<file path="src/rtl/ram_rr_arbiter.sv">
// Round-robin arbiter sharing one RAM port between NREQ cache requesters.
// Latency: grant registered 1 cycle after a request in IDLE; 2-cycle gap between grants.
// Backpressure: the RAM's ramstate gates req_wait; a grant is held until the owner drops
//   its request, or it reaches MAXBEATS completed accesses while someone else waits.
//
// Ports:
//   CLK, nRST            clock, asynchronous active-low reset
//   req_ren/req_wen      per-requester read/write request (index 2c = CPU c I$, 2c+1 = D$)
//   req_addr/req_store   flattened 32-bit address/write data, requester i at [32i+31:32i]
//   req_wait             per-requester wait, low on the cycle that requester's access completes
//   req_load             read data broadcast to all requesters
//   ramREN/ramWEN/ramaddr/ramstore  RAM command side
//   ramload/ramstate     RAM response side (0 FREE, 1 BUSY, 2 ACCESS, 3 ERROR)
//   grant_valid/grant_id current owner of the RAM port
module ram_rr_arbiter #(
  parameter int  NREQ     = 4,
  parameter int  MAXBEATS = 8,
  localparam int IDW      = (NREQ > 1) ? $clog2(NREQ) : 1
) (
  input  logic                CLK,
  input  logic                nRST,
  input  logic [NREQ-1:0]     req_ren,
  input  logic [NREQ-1:0]     req_wen,
  input  logic [NREQ*32-1:0]  req_addr,
  input  logic [NREQ*32-1:0]  req_store,
  output logic [NREQ-1:0]     req_wait,
  output logic [31:0]         req_load,
  output logic                ramREN,
  output logic                ramWEN,
  output logic [31:0]         ramaddr,
  output logic [31:0]         ramstore,
  input  logic [31:0]         ramload,
  input  logic [1:0]          ramstate,
  output logic                grant_valid,
  output logic [IDW-1:0]      grant_id
);

  typedef enum logic [1:0] {
    IDLE    = 2'd0,
    GRANT   = 2'd1,
    RELEASE = 2'd2
  } state_t;

  localparam logic [1:0] RS_ACCESS = 2'd2;

  state_t          state_q;
  logic [IDW-1:0]  rr_ptr_q;
  logic [IDW-1:0]  rr_ptr_d;
  logic [IDW-1:0]  grant_id_q;
  logic [IDW-1:0]  sel_d;
  logic [IDW-1:0]  scan_idx;
  logic [7:0]      beat_cnt_q;
  logic [7:0]      beat_cnt_d;
  logic            grant_valid_q;

  logic [NREQ-1:0] req_vec;
  logic [NREQ-1:0] other_mask;
  logic            any_req;
  logic            g_req;
  logic            others_pending;
  logic            ram_access;
  logic            beat_limit;

  assign req_vec    = req_ren | req_wen;
  assign any_req    = |req_vec;
  assign ram_access = (ramstate == RS_ACCESS);
  assign g_req      = req_vec[grant_id_q];

  always_comb begin
    other_mask             = '1;
    other_mask[grant_id_q] = 1'b0;
  end
  assign others_pending = |(req_vec & other_mask);

  // Scan from the farthest offset down to rr_ptr itself so the closest
  // active requester (in rotation order) is the last one written.
  always_comb begin
    sel_d    = rr_ptr_q;
    scan_idx = rr_ptr_q;
    for (int k = NREQ - 1; k >= 0; k--) begin
      scan_idx = IDW'((int'(rr_ptr_q) + k) % NREQ);
      if (req_vec[scan_idx]) begin
        sel_d = scan_idx;
      end
    end
  end

  assign rr_ptr_d   = (grant_id_q == IDW'(NREQ - 1)) ? '0 : grant_id_q + IDW'(1);
  assign beat_cnt_d = (beat_cnt_q == 8'hFF) ? beat_cnt_q : beat_cnt_q + 8'd1;
  // Counts the access completing this cycle, so the limit bites on the
  // MAXBEATS-th completion rather than one later.
  assign beat_limit = ({1'b0, beat_cnt_q} + 9'd1) >= 9'(MAXBEATS);

  always_ff @(posedge CLK or negedge nRST) begin
    if (!nRST) begin
      state_q       <= IDLE;
      rr_ptr_q      <= '0;
      grant_id_q    <= '0;
      beat_cnt_q    <= '0;
      grant_valid_q <= 1'b0;
    end else begin
      case (state_q)
        IDLE: begin
          if (any_req) begin
            grant_id_q    <= sel_d;
            beat_cnt_q    <= '0;
            state_q       <= GRANT;
            grant_valid_q <= 1'b1;
          end
        end
        GRANT: begin
          if (!g_req) begin
            state_q       <= RELEASE;
            grant_valid_q <= 1'b0;
          end else begin
            if (ram_access) begin
              beat_cnt_q <= beat_cnt_d;
            end
            if (ram_access && beat_limit && others_pending) begin
              state_q       <= RELEASE;
              grant_valid_q <= 1'b0;
            end
          end
        end
        RELEASE: begin
          rr_ptr_q <= rr_ptr_d;
          state_q  <= IDLE;
        end
        default: begin
          state_q       <= IDLE;
          grant_valid_q <= 1'b0;
        end
      endcase
    end
  end

  // The owner's command passes straight through so it can move its address
  // between beats; everything is forced idle outside GRANT.
  always_comb begin
    ramREN   = 1'b0;
    ramWEN   = 1'b0;
    ramaddr  = '0;
    ramstore = '0;
    req_wait = '1;
    req_load = '0;
    if (grant_valid_q) begin
      ramWEN               = req_wen[grant_id_q];
      ramREN               = req_ren[grant_id_q] & ~req_wen[grant_id_q];
      ramaddr              = req_addr[{grant_id_q, 5'd0} +: 32];
      ramstore             = req_store[{grant_id_q, 5'd0} +: 32];
      req_wait[grant_id_q] = ~ram_access;
      req_load             = ramload;
    end
  end

  assign grant_valid = grant_valid_q;
  assign grant_id    = grant_id_q;

endmodule
</file>
<file path="config.mk">
export PLATFORM = asap7
export DESIGN_NAME = ram_rr_arbiter
export DESIGN_NICKNAME = d
export VERILOG_FILES = /design/src/rtl/ram_rr_arbiter.sv
export SDC_FILE = /design/constraint.sdc
export NUM_CORES = 1
export LEC_CHECK = 0
export BUFFER_PORTS_ARGS = -buffer_cell BUFx4_ASAP7_75t_R
export CAP_MARGIN = 10
export CORE_ASPECT_RATIO = 0.7
export CORE_MARGIN = 1
export CORE_UTILIZATION = 45
export CORNER = BC
export DETAILED_ROUTE_END_ITERATION = 10
export HOLD_SLACK_MARGIN = 6.0
export PLACE_DENSITY = 0.95
export REMOVE_ABC_BUFFERS = 1
export SYNTH_ARGS = -nofsm -noshare
export SYNTH_HDL_FRONTEND = slang
export SYNTH_SLANG_ARGS = --single-unit
</file>
<file path="constraint.sdc">
# times in ps, capacitances in fF
create_clock -name CLK -period 440 [get_ports CLK]
set_clock_uncertainty 15 [all_clocks]
set_input_delay 44 -clock CLK [delete_from_list [all_inputs] [get_ports CLK]]
set_output_delay 44 -clock CLK [all_outputs]
set_load 0.5 [all_outputs]
</file>
<file path="asap7_excerpts/config.mk">
# From asap7/config.mk (excerpt)
# A value set with ?= is a default, which the design's own settings replace.
export DONT_USE_CELLS          = *x1p*_ASAP7* *xp*_ASAP7*
export DONT_USE_CELLS          += SDF* ICG*
export IO_PLACER_H             ?= M4
export IO_PLACER_V             ?= M5
export PLACE_DENSITY ?= 0.60
export MIN_ROUTING_LAYER       ?= M2
export MIN_CLK_ROUTING_LAYER   ?= M4
export MAX_ROUTING_LAYER       ?= M7
</file>
<file path="asap7_excerpts/tech.lef">
# From asap7/lef/asap7_tech_1x_201209.lef (excerpt)
LAYER M2
  TYPE ROUTING ;
  DIRECTION HORIZONTAL ;
  WIDTH 0.018 ;
  PITCH 0.045 0.036 ;
END M2
LAYER M3
  TYPE ROUTING ;
  DIRECTION VERTICAL ;
  PITCH 0.036 ;
  WIDTH 0.018 ;
END M3
LAYER M4
  TYPE ROUTING ;
  DIRECTION HORIZONTAL ;
  PITCH 0.048 ;
  WIDTH 0.024 ;
END M4
LAYER M5
  TYPE ROUTING ;
  DIRECTION VERTICAL ;
  PITCH 0.048 ;
  WIDTH 0.024 ;
END M5
LAYER M6
  TYPE ROUTING ;
  DIRECTION HORIZONTAL ;
  PITCH 0.064 ;
  WIDTH 0.032 ;
END M6
LAYER M7
  TYPE ROUTING ;
  DIRECTION VERTICAL ;
  PITCH 0.064 ;
  WIDTH 0.032 ;
  TYPE ROUTING ;
  DIRECTION VERTICAL ;
END M7
# From asap7/lef/asap7sc7p5t_28_R_1x_220121a.lef (excerpt)
SITE asap7sc7p5t
  CLASS CORE ;
  SIZE 0.054 BY 0.270 ;
END asap7sc7p5t
</file>
<file path="asap7_excerpts/setRC.tcl">
# From asap7/setRC.tcl (excerpt)
# Resistance in kohm and capacitance in fF, per um of wire. Final timing uses extracted values instead.
set_layer_rc -layer M2 -resistance 4.62311E-02 -capacitance 1.84542E-01
set_layer_rc -layer M3 -resistance 3.63251E-02 -capacitance 1.53955E-01
set_layer_rc -layer M4 -resistance 2.03083E-02 -capacitance 1.89434E-01
set_layer_rc -layer M5 -resistance 1.93005E-02 -capacitance 1.71593E-01
set_layer_rc -layer M6 -resistance 1.18619E-02 -capacitance 1.76146E-01
set_layer_rc -layer M7 -resistance 1.25311E-02 -capacitance 1.47030E-01
set_wire_rc -signal -resistance 3.23151E-02 -capacitance 1.73323E-01
set_wire_rc -clock -resistance 5.13971E-02 -capacitance 1.44549E-01
</file>
<file path="asap7_excerpts/cells.lib">
/* Parts of the Liberty data used for synthesis and timing (excerpt, values as in the source).
   Cells: for some kinds of gate, the type with the most instances after synthesis of the first run.
   It also covers part of the worst setup path after synthesis of the first run. Delay tables are
   given for some arcs of that path, cut to the rows and columns near its slews and loads. Units and
   nominal conditions, the same in each file, are given once. Other cells, attributes and tables are
   omitted. */
/* asap7/lib/NLDM/asap7sc7p5t_AO_RVT_FF_nldm_211120.lib.gz */
library (asap7sc7p5t_AO_RVT_FF_nldm_211120) {
  delay_model : table_lookup;
  capacitive_load_unit (1,ff);
  leakage_power_unit : "1pW";
  time_unit : "1ps";
  voltage_unit : "1V";
  input_threshold_pct_fall : 50;
  input_threshold_pct_rise : 50;
  nom_temperature : 0;
  nom_voltage : 0.77;
  output_threshold_pct_fall : 50;
  output_threshold_pct_rise : 50;
  slew_lower_threshold_pct_fall : 10;
  slew_lower_threshold_pct_rise : 10;
  slew_upper_threshold_pct_fall : 90;
  slew_upper_threshold_pct_rise : 90;
  operating_conditions (PVT_0P77V_0C) {
    process : 1;
    temperature : 0;
    voltage : 0.77;
  }
  lu_table_template (delay_template_7x7_x1) {
    variable_1 : input_net_transition;
    variable_2 : total_output_net_capacitance;
  }
  cell (AO21x1_ASAP7_75t_R) {
    area : 0.08748;
    leakage_power () {
      value : 82.0151;
    }
    pin (Y) {
      direction : output;
      function : "(A1 * A2) + (B)";
      timing () {
        related_pin : "A1";
        timing_sense : positive_unate;
        timing_type : combinational;
        cell_fall (delay_template_7x7_x1) {
          index_1 ("10, 20");
          index_2 ("0.72, 1.44");
          values ( \
            "15.7496, 17.9323", \
            "18.6259, 20.8265" \
          );
        }
      }
    }
    pin (A1) {
      direction : input;
      capacitance : 0.620008;
      rise_capacitance : 0.620008;
      fall_capacitance : 0.611597;
    }
    pin (A2) {
      direction : input;
      capacitance : 0.634173;
      rise_capacitance : 0.634173;
      fall_capacitance : 0.634001;
    }
    pin (B) {
      direction : input;
      capacitance : 0.634463;
      rise_capacitance : 0.626818;
      fall_capacitance : 0.634463;
    }
  }
}
/* asap7/lib/NLDM/asap7sc7p5t_INVBUF_RVT_FF_nldm_220122.lib.gz */
library (asap7sc7p5t_INVBUF_RVT_FF_nldm_211120) {
  lu_table_template (delay_template_7x7_x1) {
    variable_1 : input_net_transition;
    variable_2 : total_output_net_capacitance;
  }
  cell (BUFx3_ASAP7_75t_R) {
    area : 0.08748;
    pin (Y) {
      direction : output;
      function : "A";
      timing () {
        related_pin : "A";
        timing_sense : positive_unate;
        timing_type : combinational;
        cell_rise (delay_template_7x7_x1) {
          index_1 ("10, 20");
          index_2 ("2.88, 5.76, 11.52, 23.04");
          values ( \
            "14.7776, 17.6644, 22.9715, 33.2555", \
            "17.495, 20.3944, 25.6585, 35.9459" \
          );
        }
        cell_fall (delay_template_7x7_x1) {
          index_1 ("10, 20, 40");
          index_2 ("2.88, 5.76, 11.52, 23.04");
          values ( \
            "15.4008, 18.1104, 22.91, 31.9999", \
            "18.4813, 21.196, 26.0084, 35.091", \
            "23.1935, 26.0286, 30.9357, 40.0614" \
          );
        }
      }
    }
    pin (A) {
      direction : input;
      capacitance : 0.693513;
      rise_capacitance : 0.693366;
      fall_capacitance : 0.693513;
    }
  }
  cell (INVx1_ASAP7_75t_R) {
    area : 0.04374;
    pin (Y) {
      direction : output;
      function : "!A";
      timing () {
        related_pin : "A";
        timing_sense : negative_unate;
        timing_type : combinational;
        cell_fall (delay_template_7x7_x1) {
          index_1 ("5, 10, 20");
          index_2 ("1.44, 2.88, 5.76, 11.52");
          values ( \
            "6.37879, 9.72935, 16.3992, 29.7051", \
            "7.93671, 11.3697, 17.9746, 31.2557", \
            "10.1602, 14.3589, 21.2492, 34.4354" \
          );
        }
      }
    }
    pin (A) {
      direction : input;
      capacitance : 0.683716;
      rise_capacitance : 0.683678;
      fall_capacitance : 0.683716;
    }
  }
}
/* asap7/lib/NLDM/asap7sc7p5t_OA_RVT_FF_nldm_211120.lib.gz */
library (asap7sc7p5t_OA_RVT_FF_nldm_211120) {
  lu_table_template (delay_template_7x7_x1) {
    variable_1 : input_net_transition;
    variable_2 : total_output_net_capacitance;
  }
  cell (OA211x2_ASAP7_75t_R) {
    area : 0.11664;
    leakage_power () {
      value : 109.87;
    }
    pin (Y) {
      direction : output;
      function : "(A1 * B * C) + (A2 * B * C)";
      timing () {
        related_pin : "A2";
        timing_sense : positive_unate;
        timing_type : combinational;
        cell_fall (delay_template_7x7_x1) {
          index_1 ("5, 10, 20");
          index_2 ("1.44, 2.88");
          values ( \
            "22.2619, 25.0591", \
            "23.5575, 26.3436", \
            "26.6167, 29.4031" \
          );
        }
      }
    }
    pin (A1) {
      direction : input;
      capacitance : 0.541166;
      rise_capacitance : 0.536639;
      fall_capacitance : 0.541166;
    }
    pin (A2) {
      direction : input;
      capacitance : 0.570419;
      rise_capacitance : 0.570067;
      fall_capacitance : 0.570419;
    }
    pin (B) {
      direction : input;
      capacitance : 0.437017;
      rise_capacitance : 0.437017;
      fall_capacitance : 0.430291;
    }
    pin (C) {
      direction : input;
      capacitance : 0.447261;
      rise_capacitance : 0.447261;
      fall_capacitance : 0.439142;
    }
  }
}
/* asap7/lib/NLDM/asap7sc7p5t_SIMPLE_RVT_FF_nldm_211120.lib.gz */
library (asap7sc7p5t_SIMPLE_RVT_FF_nldm_250407) {
  cell (AND2x2_ASAP7_75t_R) {
    area : 0.08748;
    cell_leakage_power : 91.3895;
    leakage_power () {
      value : 91.3895;
    }
    pin (Y) {
      direction : output;
      function : "(A * B)";
    }
    pin (A) {
      direction : input;
      capacitance : 0.565527;
      rise_capacitance : 0.565527;
      fall_capacitance : 0.554236;
    }
    pin (B) {
      direction : input;
      capacitance : 0.577011;
      rise_capacitance : 0.576139;
      fall_capacitance : 0.577011;
    }
  }
  cell (OR2x2_ASAP7_75t_R) {
    area : 0.08748;
    cell_leakage_power : 106.799;
    leakage_power () {
      value : 106.799;
    }
    pin (Y) {
      direction : output;
      function : "(A) + (B)";
    }
    pin (A) {
      direction : input;
      capacitance : 0.574119;
      rise_capacitance : 0.561511;
      fall_capacitance : 0.574119;
    }
    pin (B) {
      direction : input;
      capacitance : 0.572042;
      rise_capacitance : 0.572042;
      fall_capacitance : 0.571471;
    }
  }
}
/* asap7/lib/NLDM/asap7sc7p5t_SEQ_RVT_FF_nldm_220123.lib */
library (asap7sc7p5t_SEQ_RVT_FF_nldm_220123) {
  lu_table_template (delay_template_7x7) {
    variable_1 : input_net_transition;
    variable_2 : total_output_net_capacitance;
  }
  cell (DFFASRHQNx1_ASAP7_75t_R) {
    area : 0.37908;
    pin (QN) {
      direction : output;
      function : "IQN";
      timing () {
        related_pin : "CLK";
        timing_sense : non_unate;
        timing_type : rising_edge;
        cell_rise (delay_template_7x7) {
          index_1 ("5, 10, 20");
          index_2 ("0.72, 1.44, 2.88");
          values ( \
            "36.9439, 40.4758, 46.3054", \
            "38.459, 42.001, 47.8334", \
            "41.1668, 44.7092, 50.5411" \
          );
        }
      }
    }
    pin (CLK) {
      direction : input;
      capacitance : 0.503152;
      rise_capacitance : 0.503152;
      fall_capacitance : 0.502958;
    }
    pin (D) {
      direction : input;
      capacitance : 0.623429;
      rise_capacitance : 0.623429;
      fall_capacitance : 0.620511;
    }
    pin (RESETN) {
      direction : input;
      capacitance : 0.802909;
      rise_capacitance : 0.802909;
      fall_capacitance : 0.800303;
    }
    pin (SETN) {
      direction : input;
      capacitance : 1.16446;
      rise_capacitance : 1.16211;
      fall_capacitance : 1.16446;
    }
    ff (IQN,IQNN) {
      clear : "!SETN";
      clocked_on : "CLK";
      next_state : "!D";
      preset : "!RESETN";
    }
  }
}
</file>
# Yosys cells after proc, flatten, opt, wreduce, memory -nomap -nowiden
# Cells that the tools add are included.
word_totals:
  in_bits: 300
  output_inout_bits: 105
  wordCells: 89
  register_bits: 15
op_classes:
  n_mux: 40
  order_cmp: 7
  n_shift: 2
  reduce_logical: 11
  eq_ne: 10
  n_addsub: 6
  n_bitwise: 8
op_table:
  columns: ["cell", "n"]
  rows:
  - ["$shiftx 128x8->32", 2]
  - ["$mux 32", 3]
  - ["$mux 8", 4]
  - ["$mux 2", 8]
  - ["$pmux 8 s2", 1]
  - ["$lt 2x3->1 const B", 5]
  - ["$bmux 1 s2", 7]
  - ["$mux 1", 13]
  - ["$add 8x1->9 const B", 1]
  - ["$ge 9x4->1 const B", 1]
  - ["$add 8x1->8 const B", 1]
  - ["$eq 8x8->1 const B", 1]
  - ["$ne 2x2->1 const B", 4]
  - ["$or 4x4->4", 2]
  - ["$reduce_or 4->1", 2]
  - ["$eq 2x2->1 const B", 3]
  - ["$reduce_and 5->1", 1]
  - ["$add 2x1->2 const B", 2]
  - ["$add 2x2->2 const B", 2]
  - ["$and 4x4->4", 1]
  - ["$mux 4", 1]
  - ["$not 4->4", 1]
  - ["$pmux 2 s2", 1]
  - ["$reduce_and 2->1", 2]
  - ["11 further kinds", 15]

# Logic depth before layout (Yosys ltp)
# Gate-level depths: netlist of the first run.
logic_depth:
  word_depth: 11
  mapped_depth: 7
  depth_no_buf: 6

# Least setup slack after synthesis of the first run
# Ideal clock, no wire load.
synth_path:
  path_kind: "reg-to-output"
  from: "reg grant_id_q[1] (netlist: grant_id[1])"
  to: "out ramaddr[15]"
  slack_ps: 208.6
  n_path_buf: 4
  t_arrival_ps: 172.4
  required_time_ps: 381.0
  stages_incl_launch_ff: 8
  cell_sequence: "DFFASRHQNx1 -> BUFx3 -> INVx1 -> BUFx3 -> BUFx3 -> BUFx3 -> AO21x1 -> OA211x2"
synth_via:
  elab_chain_len: 2
synth_rtl:
  columns: ["item", "line_no", "text"]
  rows:
  - ["from (decl)", "49", "logic [IDW-1:0] grant_id_q;"]
  - ["from (signal assigned)", "105", "grant_id_q <= sel_d;"]
  - ["$shiftx 128x8->32", "149", "ramaddr = req_addr[{grant_id_q, 5'd0} +: 32];"]
  - ["$mux 32", "146", "if (grant_valid_q) begin"]
  - ["to (decl)", "30", "output logic [31:0] ramaddr,"]
# No other way between the ends.

# Worst setup path after layout of the first run
layout_path:
  from: "reg grant_id_q[1] (netlist: grant_id[1])"
  to: "out ramstore[16]"
layout_via:
  elab_chain_len: 2
layout_rtl:
  columns: ["item", "line_no", "text"]
  rows:
  - ["$shiftx 128x8->32", "150", "ramstore = req_store[{grant_id_q, 5'd0} +: 32];"]
  - ["$mux 32", "146", null]
  - ["to (decl)", "31", "output logic [31:0] ramstore,"]
# No other way between the ends.

# Cells and area after synthesis of the first run, for the excerpt's cell types
synth_cell_usage:
  columns: ["lib_cell", "n", "area_um2"]
  rows:
  - ["AND2x2", 163, 14.259]
  - ["AO21x1", 145, 12.685]
  - ["OA211x2", 68, 7.932]
  - ["OR2x2", 68, 5.949]
  - ["INVx1", 18, 0.787]
  - ["DFFASRHQNx1", 15, 5.686]
  - ["BUFx3", 5, 0.437]
  - ["other types (27)", 127, 11.912]
  - ["total", 609, 59.647]

# Worst setup path after synthesis of the first run, arc by arc
# Ideal clock, no wire load.
synth_path_start:
  path_kind: "reg-to-output"
  launch_clk_at_ps: 0.0
synth_arcs:
  columns: ["lib_cell", "pins", "edges", "input_transition_ps", "load_cap_fF", "arc_delay_ps", "t_out_ps"]
  rows:
  - ["DFFASRHQNx1", "CLK->QN", "rise->rise", 0.0, 0.69, 35.3, 35.3]
  - ["BUFx3", "A->Y", "rise->rise", 13.3, 7.06, 19.8, 55.1]
  - ["INVx1", "A->Y", "rise->fall", 17.3, 4.76, 18.0, 73.0]
  - ["BUFx3", "A->Y", "fall->fall", 26.1, 6.20, 23.0, 96.1]
  - ["BUFx3", "A->Y", "fall->fall", 13.9, 6.20, 19.7, 115.8]
  - ["BUFx3", "A->Y", "fall->fall", 13.6, 6.12, 19.5, 135.3]
  - ["AO21x1", "A1->Y", "fall->fall", 13.4, 0.57, 16.3, 151.5]
  - ["OA211x2", "A2->Y", "fall->fall", 6.6, 0.50, 20.8, 172.4]
synth_path_end:
  t_arrival_ps: 172.4
  required_time_ps: 381.0
  slack_ps: 208.6

==> results of run 1 <==
## sequential cells by signal, summed over array words and instances, names as in the netlist
register,flops
grant_id,2
grant_valid,1
beat_cnt_q,8
state_q,2
rr_ptr_q,2
## through the flow
stage | cell area, um^2 | cells | setup slack [ps] | TNS, ps
2_1_floorplan | 56.0 | 566 | -388 | -27915
3_3_place_gp | 100 | 1046 | 143 | 0
3_5_place_dp | 100 | 1046 | 145 | 0
4_1_cts | 101 | 1052 | 102 | 0
5_1_grt | 101 | 1052 | 85.0 | 0
6_report | 101 | 1052 | 82.2 | 0
## metal layers
layer	vias up	global-route usage, %	routed length (um)
M3	708	28.3	999
M4	239	13.5	550
M1	2842	-	-
M6	6	1.41	22
M7	-	0	0
M5	22	9.26	271
M2	3500	26.7	618
## layout make-up
class	instances	area (um^2)	area share (%)
clock buffers	4	0.539	0.536
repair buffers	412	42.1	41.8
multi-input cells	518	48.8	48.5
flip-flops and latches	15	5.69	5.65
tie cells	15	0.656	0.652
well taps	70	2.04	2.03
inverters	18	0.846	0.840
## placed cells by master (no fill, tap or decap), types with 6 or more instances in the layout
cell,netlist,final
OA21x2,9,9
NOR2x1,13,13
DFFASRHQNx1,15,15
OR2x2,68,68
INVx1,18,15
AO21x1,145,145
NAND2x1,9,9
BUFx4,0,407
TIEHIx1,1,15
AND2x2,163,163
OA211x2,68,68
AND3x1,8,8
OR4x1,6,6
## power by group through the flow
stage               sequential (W)  clock [W]  combinational [W]
floorplan                 0.000155          0           0.000984
global placement         0.0000805          0            0.00147
detailed placement       0.0000814          0            0.00148
CTS                      0.0000802  0.0000494            0.00148
global route             0.0000811  0.0000510            0.00154
finish                   0.0000802  0.0000495            0.00148
## critical path: cells and delay by family (launching register included)
kind                   cells  cell delay, ps
AOI/OAI and AO/OA          2              41
and+or+nand+nor            2              59
DFF                        1              52
buffers and inverters      2              60
## cells by family after synthesis
logic type,share of synthesized area [%]
and+or+nand+nor,42.7
AOI/OAI and AO/OA,38.9
buffers and inverters,8.53
DFF,9.53
xor gates and xnor gates,0.269
other,0.0733
## synth_stat cells
| cell | count | share of area (%) |
|---|---|---|
| BUFx2 | 51 | 6.2 |
| TIEHIx1 | 1 | 0.073 |
| AND3x1 | 8 | 1.2 |
| INVx1 | 18 | 1.3 |
| AO32x1 | 3 | 0.59 |
| AO21x1 | 145 | 21 |
| AOI21x1 | 1 | 0.20 |
| NOR2x1 | 13 | 1.9 |
| OA211x2 | 68 | 13 |
| BUFx6f | 1 | 0.24 |
| NAND3x1 | 2 | 0.54 |
| OR4x1 | 6 | 1.0 |
| DFFASRHQNx1 | 15 | 9.5 |
| NOR2x2 | 1 | 0.24 |
| NOR3x1 | 1 | 0.27 |
| AND2x2 | 163 | 24 |
| AO222x2 | 1 | 0.29 |
| AND4x1 | 1 | 0.17 |
| OA31x2 | 1 | 0.37 |
| OR3x2 | 2 | 0.34 |
| NAND2x1 | 9 | 1.3 |
| AO31x2 | 1 | 0.39 |
| AOI221x1 | 1 | 0.34 |
| OAI21x1 | 2 | 0.39 |
| OR3x1 | 3 | 0.44 |
| OA21x2 | 9 | 1.5 |
| OR5x1 | 1 | 0.20 |
| AO22x1 | 1 | 0.22 |
| OR2x2 | 68 | 10 |
| XOR2x2 | 1 | 0.27 |
| OR4x2 | 3 | 0.59 |
| BUFx3 | 5 | 0.73 |
| AND5x1 | 2 | 0.39 |
| OR3x4 | 1 | 0.22 |
## worst max path at each step
stage	end	cells past startpoint
4_1_cts	ramaddr[5]	6
3_3_place_gp	ramaddr[5]	6
3_5_place_dp	ramaddr[5]	6
5_1_grt	ramstore[9]	6
2_1_floorplan	ramaddr[0]	4
6_report	ramstore[16]	6
==> metrics.md, run 1 <==
| Metric | Value |
|---|---|
| Critical Path, Cell by Cell | BUFx6f -> AND2x2 -> AO21x1 -> OR2x2 -> OA211x2 -> BUFx4 |
| Reg-to-Reg Start | grant_id[1] |
| Yosys Warn Count | 1 |
| Crit. Startpoint | grant_id[1] |
| Req. time, crit path | 381 ps |
| FF-to-FF End | beat_cnt_q[1] |
| Period utilisation layout | 81.3% |
| Total global-route track usage | 15.8% |
| Core Region | 130 um^2 |
| Seq/Total Area, Yosys | 9.53% |
| Sw frac | 35.3% |
| Worst min path class | in2async |
| Die width | 15.8 um |
| Critical path type | reg2out |
| Clk Latency, worst-skew pair | 38 ps |
| Router iterations before antenna repair | 4 |
| # Max-Cap Violations | 0 |
| Slew @ Worst Pin | 185 ps |
| DRC | 0 |
| Antenna Cells | 0 |
| Die height | 11.6 um |
| Finish-stage setup viols | 0 |
| Worst stage delay on the critical path | 52 ps |
| TritonCTS clock tree | built |
| Final net count | 1283 |
| Netlist cell types | 34 |
| Min Tclk post-route | 358 ps |
| Post-Route WL | 2460 um |
| Total gr overflow | 0 |
| Total CTS buffers | 3 |
| Hold-fix buffers, CTS | 2 |
| Relative slew slack | 42.1% |
| Hold slack | 22.5 ps |
| Clk sinks | 15 |
| Switch Pwr | 0.000569 W |
| Max VDD drop | 7.98 mV |
| Core Util, Final | 77.7% |
| CTS clock-pin slew for the worst setup and hold paths | 15 ps |
| Int Pwr | 0.00104 W |
| CP Max Fanout | 143 |
| Vias per cell | 6.96 |
| Post-Syn Area | 59.6 um^2 |
| GPL Wtd Cong | 0.624 |
| Yosys reg bits | 15 |
| Clock Path Buffers | 2 |
| Seq pwr share | 5.0% |
| First-pass GRT wire length | 3660 um |
| Max-slew violations | 0 |
| RSZ-0062 raised after global routing | false |
| Post-route ant nets | 0 |
| Pleak | 72.7 nW |
| Vias in the first global route | 6864 |
| Reg2reg setup slack | 151 ps |
| Slowest CP cell | DFFASRHQNx1 |
| Fillers | 719 |
| Area delta synth->final | 68.8% |
| Syn avg cell area | 0.0979 um^2 |
| Crit end category | primary output |
| DP HPWL | 2060 um |
| Via Count | 7317 |
| Layout cell share with drive strength beyond 1 | 75.2% |
| I/O pin count | 405 |
| Initial drt markers | 152 |
| WL per Instance | 2.34 um |
| Post-CTS Setup Inserts | 0 |
| Rows | 35 |
| FMAX | 2800 MHz |
| I/O Buffers | 404 |
| Total power | 0.00161 W |
| Clock H-tree levels | 1 |
| Clock share of power | 3.1% |
| Root Driver | BUFx4 |
| Cell count after synthesis | 609 |
| Status | finished, final reports clean |
| Die area | 183 um^2 |
| R2R cell count | 7 |
| CP Launch Type | register |
| Fin. Hold Viols | 0 |
| Crit path DAT | 299 ps |
| CTS-repair resized insts | 0 |
| Combinational power share | 92.0% |
| Cell Pwr Density | 16000 nW/um^2 |
| Initial cell density of the core | 46.0% |
| Largest net degree at the start of global routing | 144 |
No activity file was read; power rests on OpenSTA's default activity.
==> run 2: changes to the inputs <==
--- a/config.mk
+++ b/config.mk
@@ -9,7 +9,7 @@
 export CAP_MARGIN = 10
 export CORE_ASPECT_RATIO = 0.7
 export CORE_MARGIN = 1
-export CORE_UTILIZATION = 45
+export CORE_UTILIZATION = 42
 export CORNER = BC
 export DETAILED_ROUTE_END_ITERATION = 10
 export HOLD_SLACK_MARGIN = 6.0
==> constraint.sdc (replaced) <==
# times in ps, capacitances in fF
create_clock -name CLK -period 360 [get_ports CLK]
set_clock_uncertainty 15 [all_clocks]
set_input_delay 36 -clock CLK [delete_from_list [all_inputs] [get_ports CLK]]
set_output_delay 36 -clock CLK [all_outputs]
set_load 0.5 [all_outputs]
==> run 2 against run 1 <==
  * The run now ends with slew limit, setup timing unresolved
  * Sequential share of layout area hardly changed
  * Clock power up 22%
  * Sequential power up 24%
  * Final area up 0.32%
  * First-iteration DRC count grew 2.6%
  * Core utilization down 4.5 points
  * Wire length increased by 1.6%
  * Flip-flop and latch count unchanged
  * Count of clock-buffer cells in the layout did not move
  * Critical endpoint is now ramaddr[23]
  * Largest cell class unchanged
==> metrics.md, run 2 (same netlist as run 1, synthesis figures left out) <==
| Metric | Value |
|---|---|
| Status | finished, violations left |
| Failing checks | slew limit, setup timing |
| Post-CTS Setup Inserts | 0 |
| Post-route ant nets | 0 |
| Core Region | 138 um^2 |
| Max-slew violations | 76 |
| Total CTS buffers | 3 |
| Largest net degree at the start of global routing | 144 |
| Critical Path, Cell by Cell | BUFx6f -> AND2x2 -> AO21x1 -> OR2x2 -> OA211x2 -> BUFx4 |
| Die width | 16.2 um |
| Cell Pwr Density | 19900 nW/um^2 |
| PnR worst setup slack | -58.8 ps |
| I/O pin count | 405 |
| Worst stage delay on the critical path | 62 ps |
| Setup WS pre-CTS | 84.6 ps |
| Layout cell share with drive strength beyond 1 | 75.2% |
| Critical path type | reg2out |
| # Max-Cap Violations | 0 |
| Commonest non-fill, non-tap cell in the layout | BUFx4 |
| CP Max Fanout | 143 |
| Buf/Inv on CP | 2 |
| Vias per cell | 6.91 |
| Initial cell density of the core | 43.2% |
| DP Area | 100 um^2 |
| Total gr overflow | 0 |
| Clk Latency, worst-skew pair | 38 ps |
| Antenna Cells | 0 |
| Most frequent cells in the layout | BUFx4 (407), AND2x2 (163), AO21x1 (145) |
| Crit end category | primary output |
| CTS-repair resized insts | 0 |
| Crit path DAT | 368 ps |
| Relative slew slack | -16.1% |
| Max VDD drop | 6.72 mV |
| Clock Path Buffers | 2 |
| Number of flip-flops in the largest register | 8 |
| Slew @ Worst Pin | 372 ps |
| Slowest CP cell | AND2x2 |
| Vias in the first global route | 6894 |
| WL per Instance | 2.37 um |
| Period utilisation layout | 116% |
| DRC | 0 |
| GPL Wtd Cong | 0.616 |
| Die area | 194 um^2 |
| I/O Buffers | 404 |
| Clock H-tree levels | 1 |
| Initial drt markers | 156 |
| Final net count | 1284 |
| Fillers | 752 |
| Sequential Area | 5.69 um^2 |
| First-pass GRT wire length | 3700 um |
| Largest Register | beat_cnt_q |
| Router iterations before antenna repair | 4 |
| Placed instance count | 1049 |
| Hold-fix buffers, CTS | 2 |
| DP HPWL | 2100 um |
| Multi-input logic area | 48.8 um^2 |
| RSZ-0062 raised after global routing | false |
| Crit-path leading delay family | simple AND/OR/NAND/NOR gates |
| Rows | 36 |
| Post-Route WL | 2500 um |
| Req. time, crit path | 309 ps |
| TritonCTS clock tree | built |
| Root Driver | BUFx4 |
| Final instance area | 101 um^2 |
| FMAX | 2390 MHz |
| Fin. Hold Viols | 0 |
| Area delta synth->final | 69.3% |
| Min Tclk post-route | 419 ps |
| Worst min path class | in2async |
| Finish-stage setup viols | 54 |
| CTS clock-pin slew for the worst setup and hold paths | 15 ps |
| Die height | 12.0 um |
| Total global-route track usage | 15.0% |
| Fin cells | 1055 |
| CP Launch Type | register |
| Pleak | 73.0 nW |
| Via Count | 7288 |
| Clk sinks | 15 |
-- run 2: final cells by class --
class,instances,area share (%)
Timing Repair Buffer,413,41.9
Clock buffer,4,0.534
Sequential cell,15,5.63
Tie cell,15,0.650
Inverter,18,0.837
Multi-Input combinational cell,518,48.3
Tap cell,72,2.08
-- run 2: per-layer routing --
metal	track usage (%)	routed length, um
M7	0	0
M6	0.741	12
M5	8.74	262
M4	12.1	538
M3	26.3	999
M2	27.2	688
-- run 2: worst register-to-register path, stage delays in order, from the launching register on --
cell and delay (ps):
DFFASRHQNx1 51, BUFx6f 27, XOR2x2 183, OA21x2 16
-- run 2: power breakdown --
group | switching, W | leakage (nW) | internal (W)
sequential | 0.0000231 | 1.65 | 0.0000761
combinational | 0.000651 | 70.9 | 0.00120
clock | 0.0000220 | 0.457 | 0.0000386
total | 0.000696 | 73.0 | 0.00131
-- run 2: final timing paths --
check                               from  slack [ps]             to  depth (start not counted)
hold / removal                      nRST          15    grant_valid                          3
min in group CLK             ramstate[1]          34  beat_cnt_q[5]                          4
setup reg to reg             grant_id[1]          57    rr_ptr_q[1]                          3
setup / recovery             grant_id[1]         -59    ramaddr[23]                          6
max in group asynchronous           nRST         302    rr_ptr_q[0]                          3
hold reg to reg            beat_cnt_q[1]          43  beat_cnt_q[1]                          1
-- run 2: through the flow --
stage	power (W)	setup TNS, ps	util (%)	hold WS (ps)
2_1_floorplan	0.00140	-34004	-	4.10
3_3_place_gp	0.00189	0	72.7	30.5
3_5_place_dp	0.00190	0	72.7	30.5
4_1_cts	0.00197	0	73.2	15.6
5_1_grt	0.00204	0	73.2	14.8
6_report	0.00201	-2225	73.2	14.5
==> run 3: changes to the inputs <==
--- a/config.mk
+++ b/config.mk
@@ -8,13 +8,13 @@
 export BUFFER_PORTS_ARGS = -buffer_cell BUFx4_ASAP7_75t_R
 export CAP_MARGIN = 10
 export CORE_ASPECT_RATIO = 0.7
-export CORE_MARGIN = 1
 export CORE_UTILIZATION = 42
 export CORNER = BC
 export DETAILED_ROUTE_END_ITERATION = 10
 export HOLD_SLACK_MARGIN = 6.0
 export PLACE_DENSITY = 0.95
 export REMOVE_ABC_BUFFERS = 1
+export SKIP_CTS_REPAIR_TIMING = 1
 export SYNTH_ARGS = -nofsm -noshare
 export SYNTH_HDL_FRONTEND = slang
 export SYNTH_SLANG_ARGS = --single-unit
==> run 3 against run 2 <==
  * The run still ends with slew limit, setup timing unresolved
  * Hold slack worse by 1.1 ps
  * Sequential power hardly changed
  * Register-to-register slack better by 2 ps
  * Count of clock-buffer cells in the layout stayed put
  * Wire length hardly changed
  * Clock power hardly changed
  * Combinational power hardly changed
  * First-iteration DRC count is 2.6% higher
  * Cell count stayed put
  * Die area stayed put
==> metrics.md, run 3 (same netlist as run 1, synthesis figures left out) <==
| Metric | Value |
|---|---|
| DRC | 0 |
| PnR worst setup slack | -57.0 ps |
| Layout cell share with drive strength beyond 1 | 75.2% |
| Fin cells | 1055 |
| CP Launch Type | register |
| FF-to-FF End | rr_ptr_q[1] |
| Switch Pwr | 0.000696 W |
| Post-Route WL | 2500 um |
| Commonest non-fill, non-tap cell in the layout | BUFx4 |
| Status | finished, violations left |
| First-pass GRT wire length | 3700 um |
| Largest net degree at the start of global routing | 144 |
| Combinational power share | 92.0% |
| FMAX | 2400 MHz |
| Relative slew slack | -14.6% |
| Die area | 194 um^2 |
| Clock Path Buffers | 2 |
| Min Tclk post-route | 417 ps |
| Critical Path, Cell by Cell | BUFx6f -> AND2x2 -> AO21x1 -> OR2x2 -> OA211x2 -> BUFx4 |
| GPL Wtd Cong | 0.616 |
| Vias per cell | 6.90 |
| Core Region | 138 um^2 |
| Reg-to-Reg Start | grant_id[1] |
| CP Max Fanout | 143 |
| Placed instance count | 1049 |
| TritonCTS clock tree | built |
| Final net count | 1284 |
| Pleak | 73.0 nW |
| CTS clock-pin slew for the worst setup and hold paths | 15 ps |
| Initial cell density of the core | 43.2% |
| R2R cell count | 3 |
| Max VDD drop | 6.73 mV |
| Fin. Hold Viols | 0 |
| Clock share of power | 3.0% |
| Critical path type | reg2out |
| Via Count | 7280 |
| Slew @ Worst Pin | 367 ps |
| Seq pwr share | 4.9% |
| Setup TNS | -2154 ps |
| Total global-route track usage | 15.0% |
| Clk sinks | 15 |
| Clk Latency, worst-skew pair | 38 ps |
| Worst stage delay on the critical path | 61 ps |
| Total gr overflow | 0 |
| RSZ-0062 raised after global routing | false |
| Number of flip-flops in the largest register | 8 |
| Sw frac | 34.7% |
| Most frequent cells in the layout | BUFx4 (407), AND2x2 (163), AO21x1 (145) |
| I/O pin count | 405 |
| Router iterations before antenna repair | 4 |
| WL per Instance | 2.37 um |
| Die width | 16.2 um |
| # Max-Cap Violations | 0 |
| Reg2reg setup slack | 59 ps |
| Crit path DAT | 366 ps |
| Die height | 12.0 um |
| Area delta synth->final | 69.3% |
| Crit end category | primary output |
| Clock H-tree levels | 1 |
| Finish-stage setup viols | 54 |
| Root Driver | BUFx4 |
| Largest Register | beat_cnt_q |
| Rows | 36 |
| Failing checks | slew limit, setup timing |
| Vias in the first global route | 6886 |
| Cell Pwr Density | 19900 nW/um^2 |
| Antenna Cells | 0 |
| Max-slew violations | 74 |
| Period utilisation layout | 116% |
| Total power | 0.00201 W |
| Int Pwr | 0.00131 W |
| Initial drt markers | 160 |
| Post-route ant nets | 0 |
| Slowest CP cell | AND2x2 |
| Total CTS buffers | 3 |
| DP HPWL | 2100 um |
| Req. time, crit path | 309 ps |
| I/O Buffers | 404 |
| Worst min path class | in2async |
## run 3: critical path, delay by kind of cell (launching register included)
kind / cells / cell delay [ps]
AO/OA/AOI/OAI: 2 / 42
AND/OR/NAND/NOR: 2 / 77
flip-flops: 1 / 51
buffers and inverters: 2 / 46
## run 3: cell type report
class | instances | area (um^2)
multi-input combinational | 518 | 48.8
timing repair buffer | 413 | 42.3
fill | 752 | 37.0
sequential | 15 | 5.69
tap | 72 | 2.10
inverter | 18 | 0.846
tie | 15 | 0.656
clock buffer | 4 | 0.539
## run 3: worst max-delay path by stage
stage	slack, ps	startpoint	endpoint
after floorplan	-460	grant_id[1]	ramaddr[0]
after detailed placement	85	grant_id[1]	beat_cnt_q[1]
after CTS	43	grant_id[1]	ramstore[14]
after global placement	85	grant_id[1]	beat_cnt_q[1]
final	-57	grant_id[1]	ramaddr[23]
after global routing	23	grant_id[1]	ramaddr[16]
## run 3: stage by stage
step / util, % / cell area (um^2) / setup WS, ps / hold slack [ps]
2_1_floorplan: - / 56.0 / -460 / 4.10
3_3_place_gp: 72.7 / 100 / 84.6 / 30.5
3_5_place_dp: 72.7 / 100 / 84.6 / 30.5
4_1_cts: 73.1 / 101 / 43.3 / -15.1
5_1_grt: 73.2 / 101 / 23.1 / 13.9
6_report: 73.2 / 101 / -57.0 / 13.5
## run 3: per-layer routing
metal | up-vias | routed length (um) | GRT usage, %
M1 | 2844 | - | -
M2 | 3501 | 691 | 27.1
M3 | 713 | 1000 | 26.3
M4 | 210 | 536 | 12.1
M5 | 6 | 261 | 8.74
M6 | 6 | 12 | 0.741
M7 | - | 0 | 0
## run 3: power by group through the flow
stage	clock network (W)	logic (W)	registers, W
finish	0.0000608	0.00185	0.0000992
detailed placement	0	0.00180	0.000100
floorplan	0	0.00121	0.000190
CTS	0.0000607	0.00181	0.0000989
global route	0.0000632	0.00188	0.000101
global placement	0	0.00179	0.0000994
